### src/rtl/i2c_slave_reg.sv
// I2C target holding a single 8-bit register: writes to SLAVE_ADDR load it, reads return it.
// Runs oversampled on clk; sda_oe=1 pulls SDA low, the enclosing top builds the open-drain pad.
module i2c_slave_reg #(
    parameter logic [6:0] SLAVE_ADDR = 7'h55,
    parameter logic [7:0] INIT_DATA  = 8'h00
) (
    input  logic       clk,
    input  logic       reset,
    input  logic       scl_in,
    input  logic       sda_in,
    output logic       sda_oe,
    output logic [7:0] rx_data,
    output logic       rx_valid,
    output logic [7:0] stored_data,
    output logic       busy
);

    typedef enum logic [2:0] {
        IDLE      = 3'd0,
        ADDR      = 3'd1,
        ADDR_ACK  = 3'd2,
        WR_DATA   = 3'd3,
        WR_ACK    = 3'd4,
        RD_DATA   = 3'd5,
        RD_ACK    = 3'd6,
        WAIT_STOP = 3'd7
    } state_t;

    logic   scl_meta_r, scl_sync_r, scl_prev_r;
    logic   sda_meta_r, sda_sync_r, sda_prev_r;
    state_t state_r, state_nx_s;
    logic   busy_r;
    logic [7:0] shift_r, shift_nx_s;
    logic [2:0] cnt_r, cnt_nx_s;
    logic   byte_done_r, done_nx_s;
    logic   rw_r, rw_nx_s;
    logic   sda_oe_r, sda_oe_nx_s;
    logic [7:0] rx_data_r, rx_data_nx_s;
    logic   rx_valid_r, rx_valid_nx_s;
    logic [7:0] stored_r, stored_nx_s;

    logic scl_rise_s, scl_fall_s, start_s, stop_s;

    assign scl_rise_s = scl_sync_r & ~scl_prev_r;
    assign scl_fall_s = ~scl_sync_r & scl_prev_r;
    assign start_s    = scl_sync_r & sda_prev_r & ~sda_sync_r;
    assign stop_s     = scl_sync_r & ~sda_prev_r & sda_sync_r;

    // Pad synchronizers plus one delayed copy for edge detection (idle bus level is 1)
    always_ff @(posedge clk or posedge reset) begin
        if (reset) begin
            scl_meta_r <= 1'b1;
            scl_sync_r <= 1'b1;
            scl_prev_r <= 1'b1;
            sda_meta_r <= 1'b1;
            sda_sync_r <= 1'b1;
            sda_prev_r <= 1'b1;
        end else begin
            scl_meta_r <= scl_in;
            scl_sync_r <= scl_meta_r;
            scl_prev_r <= scl_sync_r;
            sda_meta_r <= sda_in;
            sda_sync_r <= sda_meta_r;
            sda_prev_r <= sda_sync_r;
        end
    end

    // State register; busy is registered alongside so it tracks state exactly
    always_ff @(posedge clk or posedge reset) begin
        if (reset) begin
            state_r <= IDLE;
            busy_r  <= 1'b0;
        end else begin
            state_r <= state_nx_s;
            busy_r  <= (state_nx_s != IDLE);
        end
    end

    // Next-state logic; bus conditions override any bit handling in the same cycle
    always_comb begin
        state_nx_s = state_r;
        if (start_s) begin
            state_nx_s = ADDR;
        end else if (stop_s) begin
            state_nx_s = IDLE;
        end else begin
            case (state_r)
                IDLE:      state_nx_s = IDLE;
                ADDR: begin
                    if (scl_fall_s && byte_done_r) begin
                        state_nx_s = (shift_r[7:1] == SLAVE_ADDR) ? ADDR_ACK : WAIT_STOP;
                    end else begin
                        state_nx_s = ADDR;
                    end
                end
                ADDR_ACK: begin
                    if (scl_fall_s) begin
                        state_nx_s = rw_r ? RD_DATA : WR_DATA;
                    end else begin
                        state_nx_s = ADDR_ACK;
                    end
                end
                WR_DATA:   state_nx_s = (scl_fall_s && byte_done_r) ? WR_ACK : WR_DATA;
                WR_ACK:    state_nx_s = scl_fall_s ? WR_DATA : WR_ACK;
                RD_DATA:   state_nx_s = (scl_fall_s && byte_done_r) ? RD_ACK : RD_DATA;
                RD_ACK: begin
                    if (scl_rise_s && sda_sync_r) begin
                        state_nx_s = WAIT_STOP;
                    end else if (scl_fall_s && byte_done_r) begin
                        state_nx_s = RD_DATA;
                    end else begin
                        state_nx_s = RD_ACK;
                    end
                end
                WAIT_STOP: state_nx_s = WAIT_STOP;
                default:   state_nx_s = IDLE;
            endcase
        end
    end

    // Datapath/output next values: bits shift on SCL rise, SDA drive only moves on SCL fall.
    // byte_done marks "8th bit sampled" (or master ACK seen in RD_ACK) so the following fall acts.
    always_comb begin
        shift_nx_s    = shift_r;
        cnt_nx_s      = cnt_r;
        done_nx_s     = byte_done_r;
        rw_nx_s       = rw_r;
        sda_oe_nx_s   = sda_oe_r;
        rx_data_nx_s  = rx_data_r;
        rx_valid_nx_s = 1'b0;
        stored_nx_s   = stored_r;
        if (start_s || stop_s) begin
            sda_oe_nx_s = 1'b0;
            cnt_nx_s    = 3'd0;
            done_nx_s   = 1'b0;
        end else begin
            case (state_r)
                ADDR, WR_DATA: begin
                    if (scl_rise_s) begin
                        shift_nx_s = {shift_r[6:0], sda_sync_r};
                        cnt_nx_s   = cnt_r + 3'd1;
                        done_nx_s  = (cnt_r == 3'd7);
                    end else if (scl_fall_s && byte_done_r) begin
                        done_nx_s = 1'b0;
                        if (state_r == WR_DATA) begin
                            stored_nx_s   = shift_r;
                            rx_data_nx_s  = shift_r;
                            rx_valid_nx_s = 1'b1;
                            sda_oe_nx_s   = 1'b1;
                        end else if (shift_r[7:1] == SLAVE_ADDR) begin
                            rw_nx_s     = shift_r[0];
                            sda_oe_nx_s = 1'b1;
                        end else begin
                            sda_oe_nx_s = 1'b0;
                        end
                    end else begin
                        shift_nx_s = shift_r;
                    end
                end
                ADDR_ACK: begin
                    if (scl_fall_s) begin
                        sda_oe_nx_s = rw_r ? ~stored_r[7] : 1'b0;
                        cnt_nx_s    = 3'd0;
                    end else begin
                        sda_oe_nx_s = sda_oe_r;
                    end
                end
                WR_ACK: begin
                    if (scl_fall_s) begin
                        sda_oe_nx_s = 1'b0;
                    end else begin
                        sda_oe_nx_s = sda_oe_r;
                    end
                end
                RD_DATA: begin
                    if (scl_rise_s) begin
                        cnt_nx_s  = cnt_r + 3'd1;
                        done_nx_s = (cnt_r == 3'd7);
                    end else if (scl_fall_s && byte_done_r) begin
                        sda_oe_nx_s = 1'b0;
                        done_nx_s   = 1'b0;
                    end else if (scl_fall_s) begin
                        sda_oe_nx_s = ~stored_r[~cnt_r];
                    end else begin
                        sda_oe_nx_s = sda_oe_r;
                    end
                end
                RD_ACK: begin
                    if (scl_rise_s) begin
                        done_nx_s = ~sda_sync_r;
                    end else if (scl_fall_s && byte_done_r) begin
                        done_nx_s   = 1'b0;
                        cnt_nx_s    = 3'd0;
                        sda_oe_nx_s = ~stored_r[7];
                    end else begin
                        done_nx_s = byte_done_r;
                    end
                end
                WAIT_STOP: sda_oe_nx_s = 1'b0;
                IDLE:      sda_oe_nx_s = 1'b0;
                default:   sda_oe_nx_s = 1'b0;
            endcase
        end
    end

    // Datapath/output registers; reset releases SDA immediately
    always_ff @(posedge clk or posedge reset) begin
        if (reset) begin
            shift_r     <= 8'h00;
            cnt_r       <= 3'd0;
            byte_done_r <= 1'b0;
            rw_r        <= 1'b0;
            sda_oe_r    <= 1'b0;
            rx_data_r   <= 8'h00;
            rx_valid_r  <= 1'b0;
            stored_r    <= INIT_DATA;
        end else begin
            shift_r     <= shift_nx_s;
            cnt_r       <= cnt_nx_s;
            byte_done_r <= done_nx_s;
            rw_r        <= rw_nx_s;
            sda_oe_r    <= sda_oe_nx_s;
            rx_data_r   <= rx_data_nx_s;
            rx_valid_r  <= rx_valid_nx_s;
            stored_r    <= stored_nx_s;
        end
    end

    assign sda_oe      = sda_oe_r;
    assign rx_data     = rx_data_r;
    assign rx_valid    = rx_valid_r;
    assign stored_data = stored_r;
    assign busy        = busy_r;

endmodule

### config.mk
export PLATFORM = asap7
export DESIGN_NAME = i2c_slave_reg
export DESIGN_NICKNAME = d
export VERILOG_FILES = /design/src/rtl/i2c_slave_reg.sv
export SDC_FILE = /design/constraint.sdc
export NUM_CORES = 1
export LEC_CHECK = 0
export ABC_AREA = 0
export CAP_MARGIN = 20
export CORE_UTILIZATION = 59
export CORNER = TC
export DETAILED_ROUTE_END_ITERATION = 6
export DONT_BUFFER_PORTS = 1
export GPL_TIMING_DRIVEN = 0
export PLACE_DENSITY = 0.8
export SLEW_MARGIN = 20
export SYNTH_ARGS = -nofsm -noshare
export SYNTH_HDL_FRONTEND = slang
export SYNTH_SLANG_ARGS = --single-unit
### constraint.sdc
# times in ps, capacitances in fF
create_clock -name clk -period 585 [get_ports clk]
set_clock_uncertainty 10 [all_clocks]
set_input_delay 87.75 -clock clk [delete_from_list [all_inputs] [get_ports clk]]
set_output_delay 87.75 -clock clk [all_outputs]
set_load 3 [all_outputs]
==> out/results.tsv, run 1 <==
stage	metric	value	unit
clock_tree	insertion delay to the later sink of the worst-skew pair	53	ps
grt	maximum number of pins on one net before global-route repair	34	
grt	Overall Global Routing Usage	8.08	%
synthesis	count of state elements after synthesis	33	
finish	sequential standard cell area	12.5	um2
finish	combined area of the multi-input logic cells	12.9	um2
floorplanning	vertical extent of the die	8.99	um
synthesis	synthesized instance count	210	
synthesis	area leader, netlist	DFFASRHQNx1_ASAP7_75t_R	
setup_path	worst setup path class	flop to output port	
sta	count of endpoints failing hold in the final timing report	0	
grt	total congestion overflow	0	
sta	unrepaired setup endpoints after global routing	no	
clock_tree	number of buffers added by the clock tree synthesis step	5	
drt	first-iteration detailed-routing DRC count	72	
synthesis	post-synthesis sequential area ratio	43.4	%
clock_tree	clock root cell	BUFx2_ASAP7_75t_R	
sta	setup-violating endpoint count in the final report	0	
sta	Total Negative Setup Slacks	0	ps
setup_path	maximum net fanout on the critical path	4	
floorplanning	placement row count	25	
synthesis	proportion of register bits with asynchronous set or reset after synthesis	100	%
sta	Hold WS	5.08	ps
sta	maximum operating frequency	3480	MHz
synthesis	portion of synthesized cell area occupied by the leading cell type	43.4	%
finish	fraction of layout instances using a drive strength above 1	31.2	%
synthesis	number of distinct standard cells referenced by the synthesized netlist	32	
setup_path	kind of launch point of the worst setup path	flop	
floorplanning	Starting Density	61.7	%
drt	Residual DRC	0	
synthesis	Mean Syn Cell Area	0.137	um2
power_and_ir_drop	power per cell area	8110	nW/um2
setup_path	data required time of the critical path	487	ps
grt	global-route wire length before repair	798	um
grt	number of global-route vias before repair	1696	
clock_tree	maximum level of the CTS H-tree	2	
sta	final cycle utilization of the critical path	49.2	%
clock_tree	Post-CTS Setup Bufs	0	
floorplanning	area of the core	46.7	um2
sta	final period demand of the worst path	288	ps
placement	GP Congestion	0.518	
finish	Layout Area Growth over Synthesis	12.3	%
setup_path	highest-delay cell along the critical path	DFFASRHQNx1_ASAP7_75t_R	
sta	Slew @ Worst Pin	150	ps
drt	post-route ant nets	0	
floorplanning	Die Span X	8.99	um
sta	Slew Limit Headroom	53.1	%
finish	Post-layout nets	253	
clock_tree	count of instances resized after the clock tree is built	0	
placement	quantity of I/O buffers inserted on ports	0	
drt	first-pass iteration count of the detailed router	3	
synthesis	largest cells by area after synthesis	DFFASRHQNx1_ASAP7_75t_R, NAND2x1_ASAP7_75t_R, OA21x2_ASAP7_75t_R, OR3x1_ASAP7_75t_R, AO21x1_ASAP7_75t_R	
clock_tree	CTS tree	done	
clock_tree	clock sinks	33	
setup_path	Cell Chain, Critical Path	INVx1, BUFx2	
sta	Max Slew Vio Count	0	
synthesis	area of the mapped netlist	28.8	um2
drt	drt wl/cell	1.60	um
flow_run	number of maximum-capacitance constraint violations	0	
power_and_ir_drop	leakage power	23.4	nW
synthesis	synth warn	1	
drt	WL final	479	um
floorplanning	I/O Pins	23	
setup_path	arrival time worst endpoint	190	ps
run_status	run status	complete, no violations	
worst_hold_path	worst hold-check path type	primary input to flop	
clock_tree	buffer depth of the longest clock path	2	
clock_tree	cts hold-fix bufs	0	
finish	total inserted antenna cells	0	
clock_tree	Clock Pin Slew Worst Setup and Hold Paths	32	ps
drt	via density per instance	6.34	
synthesis	Primary FF master, synth	DFFASRHQNx1_ASAP7_75t_R	
drt	via count	1901	
floorplanning	Die Area	80.8	um2
setup_path	CP endpoint kind	output port	
power_and_ir_drop	maximum vdd drop	1.49	mV
finish	Filler Cell Count	286	
setup_path	largest stage delay on the critical path	68	ps
placement	detailed placer's ending HPWL	361	um
cells in the mapped netlist (5+ instances only):
cell type,instances
OR3x1_ASAP7_75t_R,13
AOI21x1_ASAP7_75t_R,5
OA211x2_ASAP7_75t_R,6
DFFASRHQNx1_ASAP7_75t_R,33
NAND2x1_ASAP7_75t_R,26
OR4x1_ASAP7_75t_R,5
INVx1_ASAP7_75t_R,24
BUFx2_ASAP7_75t_R,14
AND3x1_ASAP7_75t_R,6
OA21x2_ASAP7_75t_R,22
OR2x2_ASAP7_75t_R,5
AO21x1_ASAP7_75t_R,12
AND2x2_ASAP7_75t_R,6
final timing paths:
check	startpoint	to	slack [ps]	cells past startpoint
max	stored_data[7]	stored_data[7]	297	2
max reg2reg	state_r[0]	stored_data[1]	303	8
min reg2reg	scl_meta_r	scl_sync_r	36	1
max in group asynchronous	reset	sda_prev_r	460	1
min	scl_in	scl_meta_r	5	0
min in group asynchronous	reset	shift_r[7]	38	1
cells by family (layout without fill, tap and decap cells):
group,count (synthesis),in the layout,synth area share [%]
adder cells (fa/ha/maj),1,1,0.455
AO/OA/AOI/OAI,58,58,22.5
buffers and inverters,48,56,11.7
XOR/XNOR,2,2,1.11
other,1,33,0.152
flip-flops,33,33,43.4
AND/OR/NAND/NOR,67,67,20.7
worst max-delay path: cells and delay by family (launching register included):
family | cells | cell delay [ps]
DFF | 1 | 68
buffers and inverters | 2 | 71
state kept, by name, summed over array words and instances (netlist names), 3 cells and up:
register	flops
cnt_r	3
stored_data	8
state_r	3
shift_r	8
cell usage in the layout (no fill, tap or decap), types with 12 or more instances in the layout:
cell | synthesis | routed
OR3x1_ASAP7_75t_R | 13 | 13
TIEHIx1_ASAP7_75t_R | 1 | 33
BUFx2_ASAP7_75t_R | 14 | 20
NAND2x1_ASAP7_75t_R | 26 | 26
INVx1_ASAP7_75t_R | 24 | 23
DFFASRHQNx1_ASAP7_75t_R | 33 | 33
OA21x2_ASAP7_75t_R | 22 | 22
AO21x1_ASAP7_75t_R | 12 | 12
metal layers:
metal / up-vias / wire [um] / global-route usage [%]
M1: 736 / - / -
M2: 1030 / 176 / 18.2
M3: 112 / 236 / 15.7
M4: 23 / 50 / 2.83
M5: 0 / 16 / 2.75
M6: 0 / 0 / 0
M7: - / 0 / 0
cell type report:
cell class | count | share of cell area (%)
multi-input cells | 128 | 39.8
flip-flops and latches | 33 | 38.6
well taps | 50 | 4.50
clock inverters | 1 | 0.225
clock buffers | 7 | 1.89
inverters | 27 | 4.14
tie cells | 33 | 4.46
plain buffers | 21 | 6.31
stage by stage:
step	instances	total power (W)	setup WS, ps	utilization, %	instance area [um2]
after floorplan	242	0.000213	323	-	30.2
after global placement	292	0.000224	310	67.9	31.7
after detailed placement	292	0.000225	310	67.9	31.7
after CTS	300	0.000263	294	69.4	32.4
after global routing	300	0.000272	286	69.4	32.4
final	300	0.000262	297	69.4	32.4
report_power, final:
group          leakage, nW   total, W  switching (W)  internal, W
registers             5.48  0.0000971      0.0000160    0.0000812
logic                 17.2   0.000126      0.0000650    0.0000610
clock network        0.725  0.0000392      0.0000225    0.0000167
(Power assumes the default switching activity.)
==> run 2, diff against run 1 <==
--- a/config.mk
+++ b/config.mk
@@ -5,14 +5,14 @@
 export SDC_FILE = /design/constraint.sdc
 export NUM_CORES = 1
 export LEC_CHECK = 0
-export ABC_AREA = 0
+export ABC_AREA = 1
 export CAP_MARGIN = 20
-export CORE_UTILIZATION = 59
+export CORE_UTILIZATION = 57
 export CORNER = TC
 export DETAILED_ROUTE_END_ITERATION = 6
 export DONT_BUFFER_PORTS = 1
 export GPL_TIMING_DRIVEN = 0
-export PLACE_DENSITY = 0.8
+export PLACE_DENSITY = 0.81
 export SLEW_MARGIN = 20
 export SYNTH_ARGS = -nofsm -noshare
 export SYNTH_HDL_FRONTEND = slang
==> constraint.sdc (replaced) <==
# times in ps, capacitances in fF
create_clock -name clk -period 260 [get_ports clk]
set_clock_uncertainty 10 [all_clocks]
set_input_delay 39 -clock clk [delete_from_list [all_inputs] [get_ports clk]]
set_output_delay 39 -clock clk [all_outputs]
set_load 3 [all_outputs]
==> run 2 against run 1 <==
  * The run now ends with negative setup slack unresolved
  * Hold slack improved by 2.5 ps
  * Worst setup slack got worse by 300 ps
  * Die area rose by 6.7%
  * Synthesized area rose by 5.0%
==> out/results.tsv, run 2 <==
stage	metric	value	unit
sta	Slew @ Worst Pin	155	ps
synthesis	number of distinct standard cells referenced by the synthesized netlist	28	
synthesis	post-synthesis sequential area ratio	41.3	%
floorplanning	placement row count	26	
flow_run	number of maximum-capacitance constraint violations	0	
drt	first-iteration detailed-routing DRC count	39	
sta	final period demand of the worst path	261	ps
finish	Post-layout nets	291	
finish	total inserted antenna cells	0	
sta	unrepaired setup endpoints after global routing	yes	
grt	number of global-route vias before repair	1811	
worst_hold_path	depth of the worst hold-timing path	3	
synthesis	simple-gate share of the synthesized area	29.4	%
setup_path	end of the worst register-to-register path	cnt_r[1]	
synthesis	dominant combinational cell family by area after synthesis	simple AND/OR/NAND/NOR gates	
placement	quantity of I/O buffers inserted on ports	0	
drt	first-pass iteration count of the detailed router	3	
sta	final cycle utilization of the critical path	100	%
grt	total congestion overflow	0	
sta	Total Negative Setup Slacks	-2.54	ps
synthesis	area leader, netlist	DFFASRHQNx1_ASAP7_75t_R	
drt	via count	1991	
sta	worst path setup slack after routing	-1.14	ps
finish	leading cell types in the layout, fill and taps excluded	DFFASRHQNx1_ASAP7_75t_R, TIEHIx1_ASAP7_75t_R, INVx1_ASAP7_75t_R	
clock_tree	CTS tree	done	
synthesis	area of the mapped netlist	30.3	um2
setup_path	CP endpoint kind	flop	
drt	drt wl/cell	1.46	um
finish	sequential standard cell area	12.5	um2
grt	Overall Global Routing Usage	7.32	%
synthesis	count of state elements after synthesis	33	
placement	GP Congestion	0.563	
setup_path	data required time of the critical path	285	ps
finish	Finished Layout Cells	340	
setup_path	maximum net fanout on the critical path	6	
synthesis	portion of synthesized cell area occupied by the leading cell type	41.3	%
synthesis	most numerous cell in the Yosys netlist	INVx1_ASAP7_75t_R	
worst_hold_path	worst hold-check path type	primary input to flop	
power_and_ir_drop	power per cell area	18500	nW/um2
finish	combined area of the multi-input logic cells	15.0	um2
sta	Slew Limit Headroom	51.4	%
drt	Residual DRC	0	
clock_tree	buffer depth of the longest clock path	2	
synthesis	Primary FF master, synth	DFFASRHQNx1_ASAP7_75t_R	
synthesis	proportion of register bits with asynchronous set or reset after synthesis	100	%
power_and_ir_drop	maximum vdd drop	3.62	mV
synthesis	Mean Syn Cell Area	0.133	um2
finish	Filler Cell Count	270	
setup_path	Worst R2R Setup Slack	-1	ps
worst_hold_path	source of the worst hold timing path	sda_in	
run_status	violations in the final reports	negative setup slack	
clock_tree	clock root cell	BUFx2_ASAP7_75t_R	
power_and_ir_drop	leakage power	26.8	nW
synthesis	synthesized instance count	228	
sta	maximum operating frequency	3830	MHz
synthesis	compound-cell area share of the yosys netlist	17.0	%
setup_path	worst setup path class	flop to flop	
clock_tree	clock sinks	33	
clock_tree	number of buffers added by the clock tree synthesis step	5	
floorplanning	I/O Pins	23	
placement	Setup WS pre-CTS	-17.1	ps
setup_path	arrival time worst endpoint	286	ps
clock_tree	insertion delay to the later sink of the worst-skew pair	52	ps
sta	Max Slew Vio Count	0	
setup_path	cell depth of the worst flop-to-flop path	8	
sta	setup-violating endpoint count in the final report	3	
floorplanning	Starting Density	59.6	%
grt	maximum number of pins on one net before global-route repair	34	
grt	global-route wire length before repair	815	um
finish	final cell utilization of the core	71.5	%
synthesis	most frequent cells after synthesis	INVx1_ASAP7_75t_R, DFFASRHQNx1_ASAP7_75t_R, NOR2x1_ASAP7_75t_R	
drt	via density per instance	5.86	
worst_hold_path	worst hold endpoint	sda_meta_r	
clock_tree	maximum level of the CTS H-tree	2	
finish	fraction of layout instances using a drive strength above 1	30.2	%
clock_tree	Clock Pin Slew Worst Setup and Hold Paths	30	ps
synthesis	XOR/XNOR Fraction of Synth Area	1.06	%
run_status	run status	finished, violations left	
synthesis	adder-cell share of the synthesized area	0	%
synthesis	synth warn	1	
finish	Layout Area Growth over Synthesis	20.1	%
synthesis	largest cells by area after synthesis	DFFASRHQNx1_ASAP7_75t_R, NOR2x1_ASAP7_75t_R, NAND2x1_ASAP7_75t_R, AO21x1_ASAP7_75t_R, INVx1_ASAP7_75t_R	
floorplanning	Die Area	86.2	um2
drt	WL final	496	um
floorplanning	Die Span X	9.29	um
setup_path	kind of launch point of the worst setup path	flop	
floorplanning	vertical extent of the die	9.29	um
drt	post-route ant nets	0	
setup_path	reg-to-reg critical path startpoint	scl_sync_r	
floorplanning	area of the core	50.8	um2
placement	dpl cells	312	
placement	detailed placer's ending HPWL	377	um
sta	count of endpoints failing hold in the final timing report	0	
[run 2: layout make-up]
type | count | share of cell area (%)
Timing Repair Buffer | 21 | 5.42
Inverter | 40 | 5.30
Multi-Input combinational cell | 139 | 41.3
Clock buffer | 7 | 1.69
Buffer | 14 | 3.57
Tie cell | 33 | 3.97
Clock inverter | 1 | 0.201
Tap cell | 52 | 4.17
Sequential cell | 33 | 34.4
[run 2: cells by family after synthesis]
group,Yosys count
AOI/OAI and AO/OA,49
xor gates and xnor gates,2
other,1
DFF,33
buffers and inverters,55
and+or+nand+nor,88
[run 2: layer usage]
layer	track usage [%]	wire (um)	vias to the layer above
M1	-	-	784
M2	15.6	168	1075
M3	15.8	266	107
M4	2.27	45	25
M5	1.78	15	0
M6	0	0	0
M7	0	0	-
[run 2: power by group]
part	switching (W)	leakage [nW]	internal, W
registers	0.0000346	5.35	0.000186
clock network	0.0000509	0.725	0.0000377
logic	0.000213	20.8	0.000150
total	0.000299	26.8	0.000374
[run 2: how the worst max path moves through the flow]
stage / cells after the start / slack, ps / startpoint / end
6_report: 8 / -1 / scl_sync_r / cnt_r[1]
4_1_cts: 8 / -3 / scl_sync_r / cnt_r[2]
5_1_grt: 8 / -7 / scl_sync_r / cnt_r[1]
3_3_place_gp: 8 / -15 / scl_prev_r / shift_r[2]
3_5_place_dp: 7 / -17 / state_r[1] / cnt_r[2]
2_1_floorplan: 8 / 1 / scl_sync_r / shift_r[2]
[run 2: stage by stage]
step                      hold slack (ps)  power, W  instance area (um2)
after CTS                            5.86  0.000661                 35.6
after global placement               18.7  0.000548                 33.2
final                                7.63  0.000672                 36.3
after floorplan                      18.6  0.000523                 31.7
after detailed placement             18.7  0.000553                 33.2
after global routing                 3.95  0.000697                 36.3
[run 2: worst max-delay path, cell delays in order (launching register included)]
cell                     delay, ps
DFFASRHQNx1_ASAP7_75t_R         64
BUFx6f_ASAP7_75t_R              26
OR3x2_ASAP7_75t_R               42
NAND2x2_ASAP7_75t_R             19
BUFx6f_ASAP7_75t_R              23
NOR3x2_ASAP7_75t_R              13
NOR2x2_ASAP7_75t_R              19
NAND3x1_ASAP7_75t_R             14
NAND2x1_ASAP7_75t_R             12
[run 2: timing repair]
item	CTS	global route
pin swaps	5	9
endpoints found under the hold margin	29	0
hold buffers	7	0
gates resized for setup	9	4
setup buffers	8	6
setup endpoints to repair	21	15
==> run 3, diff against run 2 <==
--- a/config.mk
+++ b/config.mk
@@ -7,12 +7,12 @@
 export LEC_CHECK = 0
 export ABC_AREA = 1
 export CAP_MARGIN = 20
-export CORE_UTILIZATION = 57
+export CORE_UTILIZATION = 55
 export CORNER = TC
 export DETAILED_ROUTE_END_ITERATION = 6
 export DONT_BUFFER_PORTS = 1
 export GPL_TIMING_DRIVEN = 0
-export PLACE_DENSITY = 0.81
+export PLACE_DENSITY = 0.79
 export SLEW_MARGIN = 20
 export SYNTH_ARGS = -nofsm -noshare
 export SYNTH_HDL_FRONTEND = slang
==> constraint.sdc (replaced) <==
# times in ps, capacitances in fF
create_clock -name clk -period 260 [get_ports clk]
set_clock_uncertainty 10 [all_clocks]
set_input_delay 39 -clock clk [delete_from_list [all_inputs] [get_ports clk]]
set_output_delay 39 -clock clk [all_outputs]
set_load 5 [all_outputs]
==> run 3 against run 2 <==
  * The flow now finishes without violations
  * Combinational power up 4%
  * Maximum frequency up 0.60%
  * Largest power group unchanged
  * Sequential share of layout area about the same
  * Sequential cell count unchanged
  * Via count down 0.40%
  * Cell area up 0.12%
  * Critical path depth unchanged
  * Core utilization down 3.6 points
  * Final cell count up 1.2%
  * Worst setup slack better by 1.5 ps
  * Register-to-register slack better by 2 ps
==> out/results.tsv, run 3 (synthesis results as in run 2) <==
stage	metric	value	unit
floorplanning	Starting Density	56.5	%
setup_path	arrival time worst endpoint	286	ps
clock_tree	clock root cell	BUFx2_ASAP7_75t_R	
clock_tree	number of buffers added by the clock tree synthesis step	5	
finish	Post-layout nets	293	
sta	Max Slew Vio Count	0	
drt	Residual DRC	0	
drt	first-iteration detailed-routing DRC count	25	
run_status	run status	complete, no violations	
clock_tree	clock sinks	33	
worst_hold_path	worst hold-check path type	primary input to asynchronous set/reset pin	
grt	global-route wire length before repair	833	um
sta	maximum operating frequency	3850	MHz
drt	via density per instance	5.76	
sta	final period demand of the worst path	260	ps
floorplanning	vertical extent of the die	9.42	um
setup_path	CP endpoint kind	flop	
floorplanning	area of the core	53.5	um2
setup_path	largest stage delay on the critical path	65	ps
floorplanning	I/O Pins	23	
power_and_ir_drop	power per cell area	19000	nW/um2
placement	quantity of I/O buffers inserted on ports	0	
finish	Non-Filler Cell Area, Final	36.4	um2
placement	detailed placer's ending HPWL	381	um
grt	total congestion overflow	0	
drt	first-pass iteration count of the detailed router	4	
setup_path	worst setup path class	flop to flop	
finish	fraction of layout instances using a drive strength above 1	30.7	%
grt	maximum number of pins on one net before global-route repair	34	
drt	WL final	497	um
floorplanning	Die Area	88.7	um2
sta	count of endpoints failing hold in the final timing report	0	
finish	total inserted antenna cells	0	
sta	Hold WS	5.79	ps
clock_tree	insertion delay to the later sink of the worst-skew pair	52	ps
power_and_ir_drop	leakage power	26.7	nW
setup_path	data required time of the critical path	286	ps
grt	number of global-route vias before repair	1819	
placement	dpl cells	314	
flow_run	number of maximum-capacitance constraint violations	0	
setup_path	beginning of the critical path	scl_sync_r	
setup_path	Top Family by Delay on Critical Path	simple AND/OR/NAND/NOR gates	
floorplanning	placement row count	27	
finish	Finished Layout Cells	344	
clock_tree	CTS tree	done	
clock_tree	buffer depth of the longest clock path	2	
sta	Slew Limit Headroom	50.7	%
clock_tree	maximum level of the CTS H-tree	2	
finish	Layout Area Growth over Synthesis	20.2	%
finish	leading cell types in the layout, fill and taps excluded	DFFASRHQNx1_ASAP7_75t_R, TIEHIx1_ASAP7_75t_R, INVx1_ASAP7_75t_R	
drt	drt wl/cell	1.44	um
setup_path	kind of launch point of the worst setup path	flop	
setup_path	highest-delay cell along the critical path	DFFASRHQNx1_ASAP7_75t_R	
power_and_ir_drop	maximum vdd drop	3.60	mV
clock_tree	Clock Pin Slew Worst Setup and Hold Paths	31	ps
drt	via count	1983	
placement	GP Congestion	0.560	
setup_path	maximum net fanout on the critical path	6	
sta	setup-violating endpoint count in the final report	0	
sta	unrepaired setup endpoints after global routing	yes	
placement	instance area after placement	33.3	um2
grt	Overall Global Routing Usage	7.39	%
sta	Total Negative Setup Slacks	0	ps
setup_path	cell with the most instances on the worst path	BUFx6f_ASAP7_75t_R	
setup_path	number of buffers and inverters on the critical path	2	
drt	post-route ant nets	0	
setup_path	Cell Chain, Critical Path	BUFx6f, OR3x2, NAND2x2, BUFx6f, NOR3x2, NOR2x2, NAND3x1, NAND2x1	
setup_path	reg-to-reg critical path startpoint	scl_sync_r	
sta	final cycle utilization of the critical path	99.8	%
sta	Slew @ Worst Pin	158	ps
floorplanning	Die Span X	9.42	um
run 3: worst register-to-register path, stage delays in order (launching register included):
cell	delay, ps
DFFASRHQNx1_ASAP7_75t_R	65
BUFx6f_ASAP7_75t_R	26
OR3x2_ASAP7_75t_R	41
NAND2x2_ASAP7_75t_R	20
BUFx6f_ASAP7_75t_R	23
NOR3x2_ASAP7_75t_R	14
NOR2x2_ASAP7_75t_R	20
NAND3x1_ASAP7_75t_R	14
NAND2x1_ASAP7_75t_R	12
run 3: power by group:
part / internal [W] / leakage [nW] / switching [W] / total, W
Clock: 0.0000377 / 0.725 / 0.0000530 / 0.0000907
Sequential: 0.000186 / 5.35 / 0.0000332 / 0.000219
Combinational: 0.000146 / 20.6 / 0.000233 / 0.000379
run 3: layout make-up:
type	instances	area, um2
clock inverters	1	0.0729
inverters	40	1.94
flip-flops and latches	33	12.5
tie cells	33	1.44
clock buffers	7	0.612
repair buffers	23	2.03
fillers	288	17.2
well taps	54	1.57
multi-input cells	139	14.9
plain buffers	14	1.27
run 3: routing by layer:
metal | vias up | GRT usage (%) | share of wire (%) | routed length [um]
M7 | - | 0 | 0 | 0
M6 | 0 | 0 | 0 | 0
M5 | 0 | 2.09 | 3.8 | 19
M4 | 24 | 2.05 | 6.2 | 31
M3 | 78 | 15.4 | 53 | 261
M2 | 1092 | 16.2 | 37 | 185
M1 | 789 | - | - | -
run 3: per-stage QoR:
stage	setup WS (ps)	utilization, %	power (W)
CTS	0.0440	66.3	0.000682
global placement	-14.7	62.1	0.000569
finish	0.411	67.9	0.000690
floorplan	1.26	-	0.000543
detailed placement	-14.1	62.1	0.000574
global route	-7.27	67.9	0.000714
run 3: repair_timing:
action,4_1_cts,5_1_grt
setup buffers,7,9
pin swaps,6,6
gates cloned,0,0
resized for setup,10,2
hold buffers,7,0
setup endpoints to repair,22,12
endpoints found under the hold margin,29,0
run 3: path summary, 6_finish.rpt:
| kind | endpoint | slack [ps] | cells after the start |
|---|---|---|---|
| max in group asynchronous | sda_meta_r | 161 | 2 |
| worst min-delay path | busy | 6 | 2 |
| worst max-delay path | cnt_r[1] | 0.4 | 8 |
| worst min register to register | sda_sync_r | 34 | 1 |
| min in group clk | scl_meta_r | 6 | 3 |
| worst max register to register | cnt_r[1] | 0.4 | 8 |
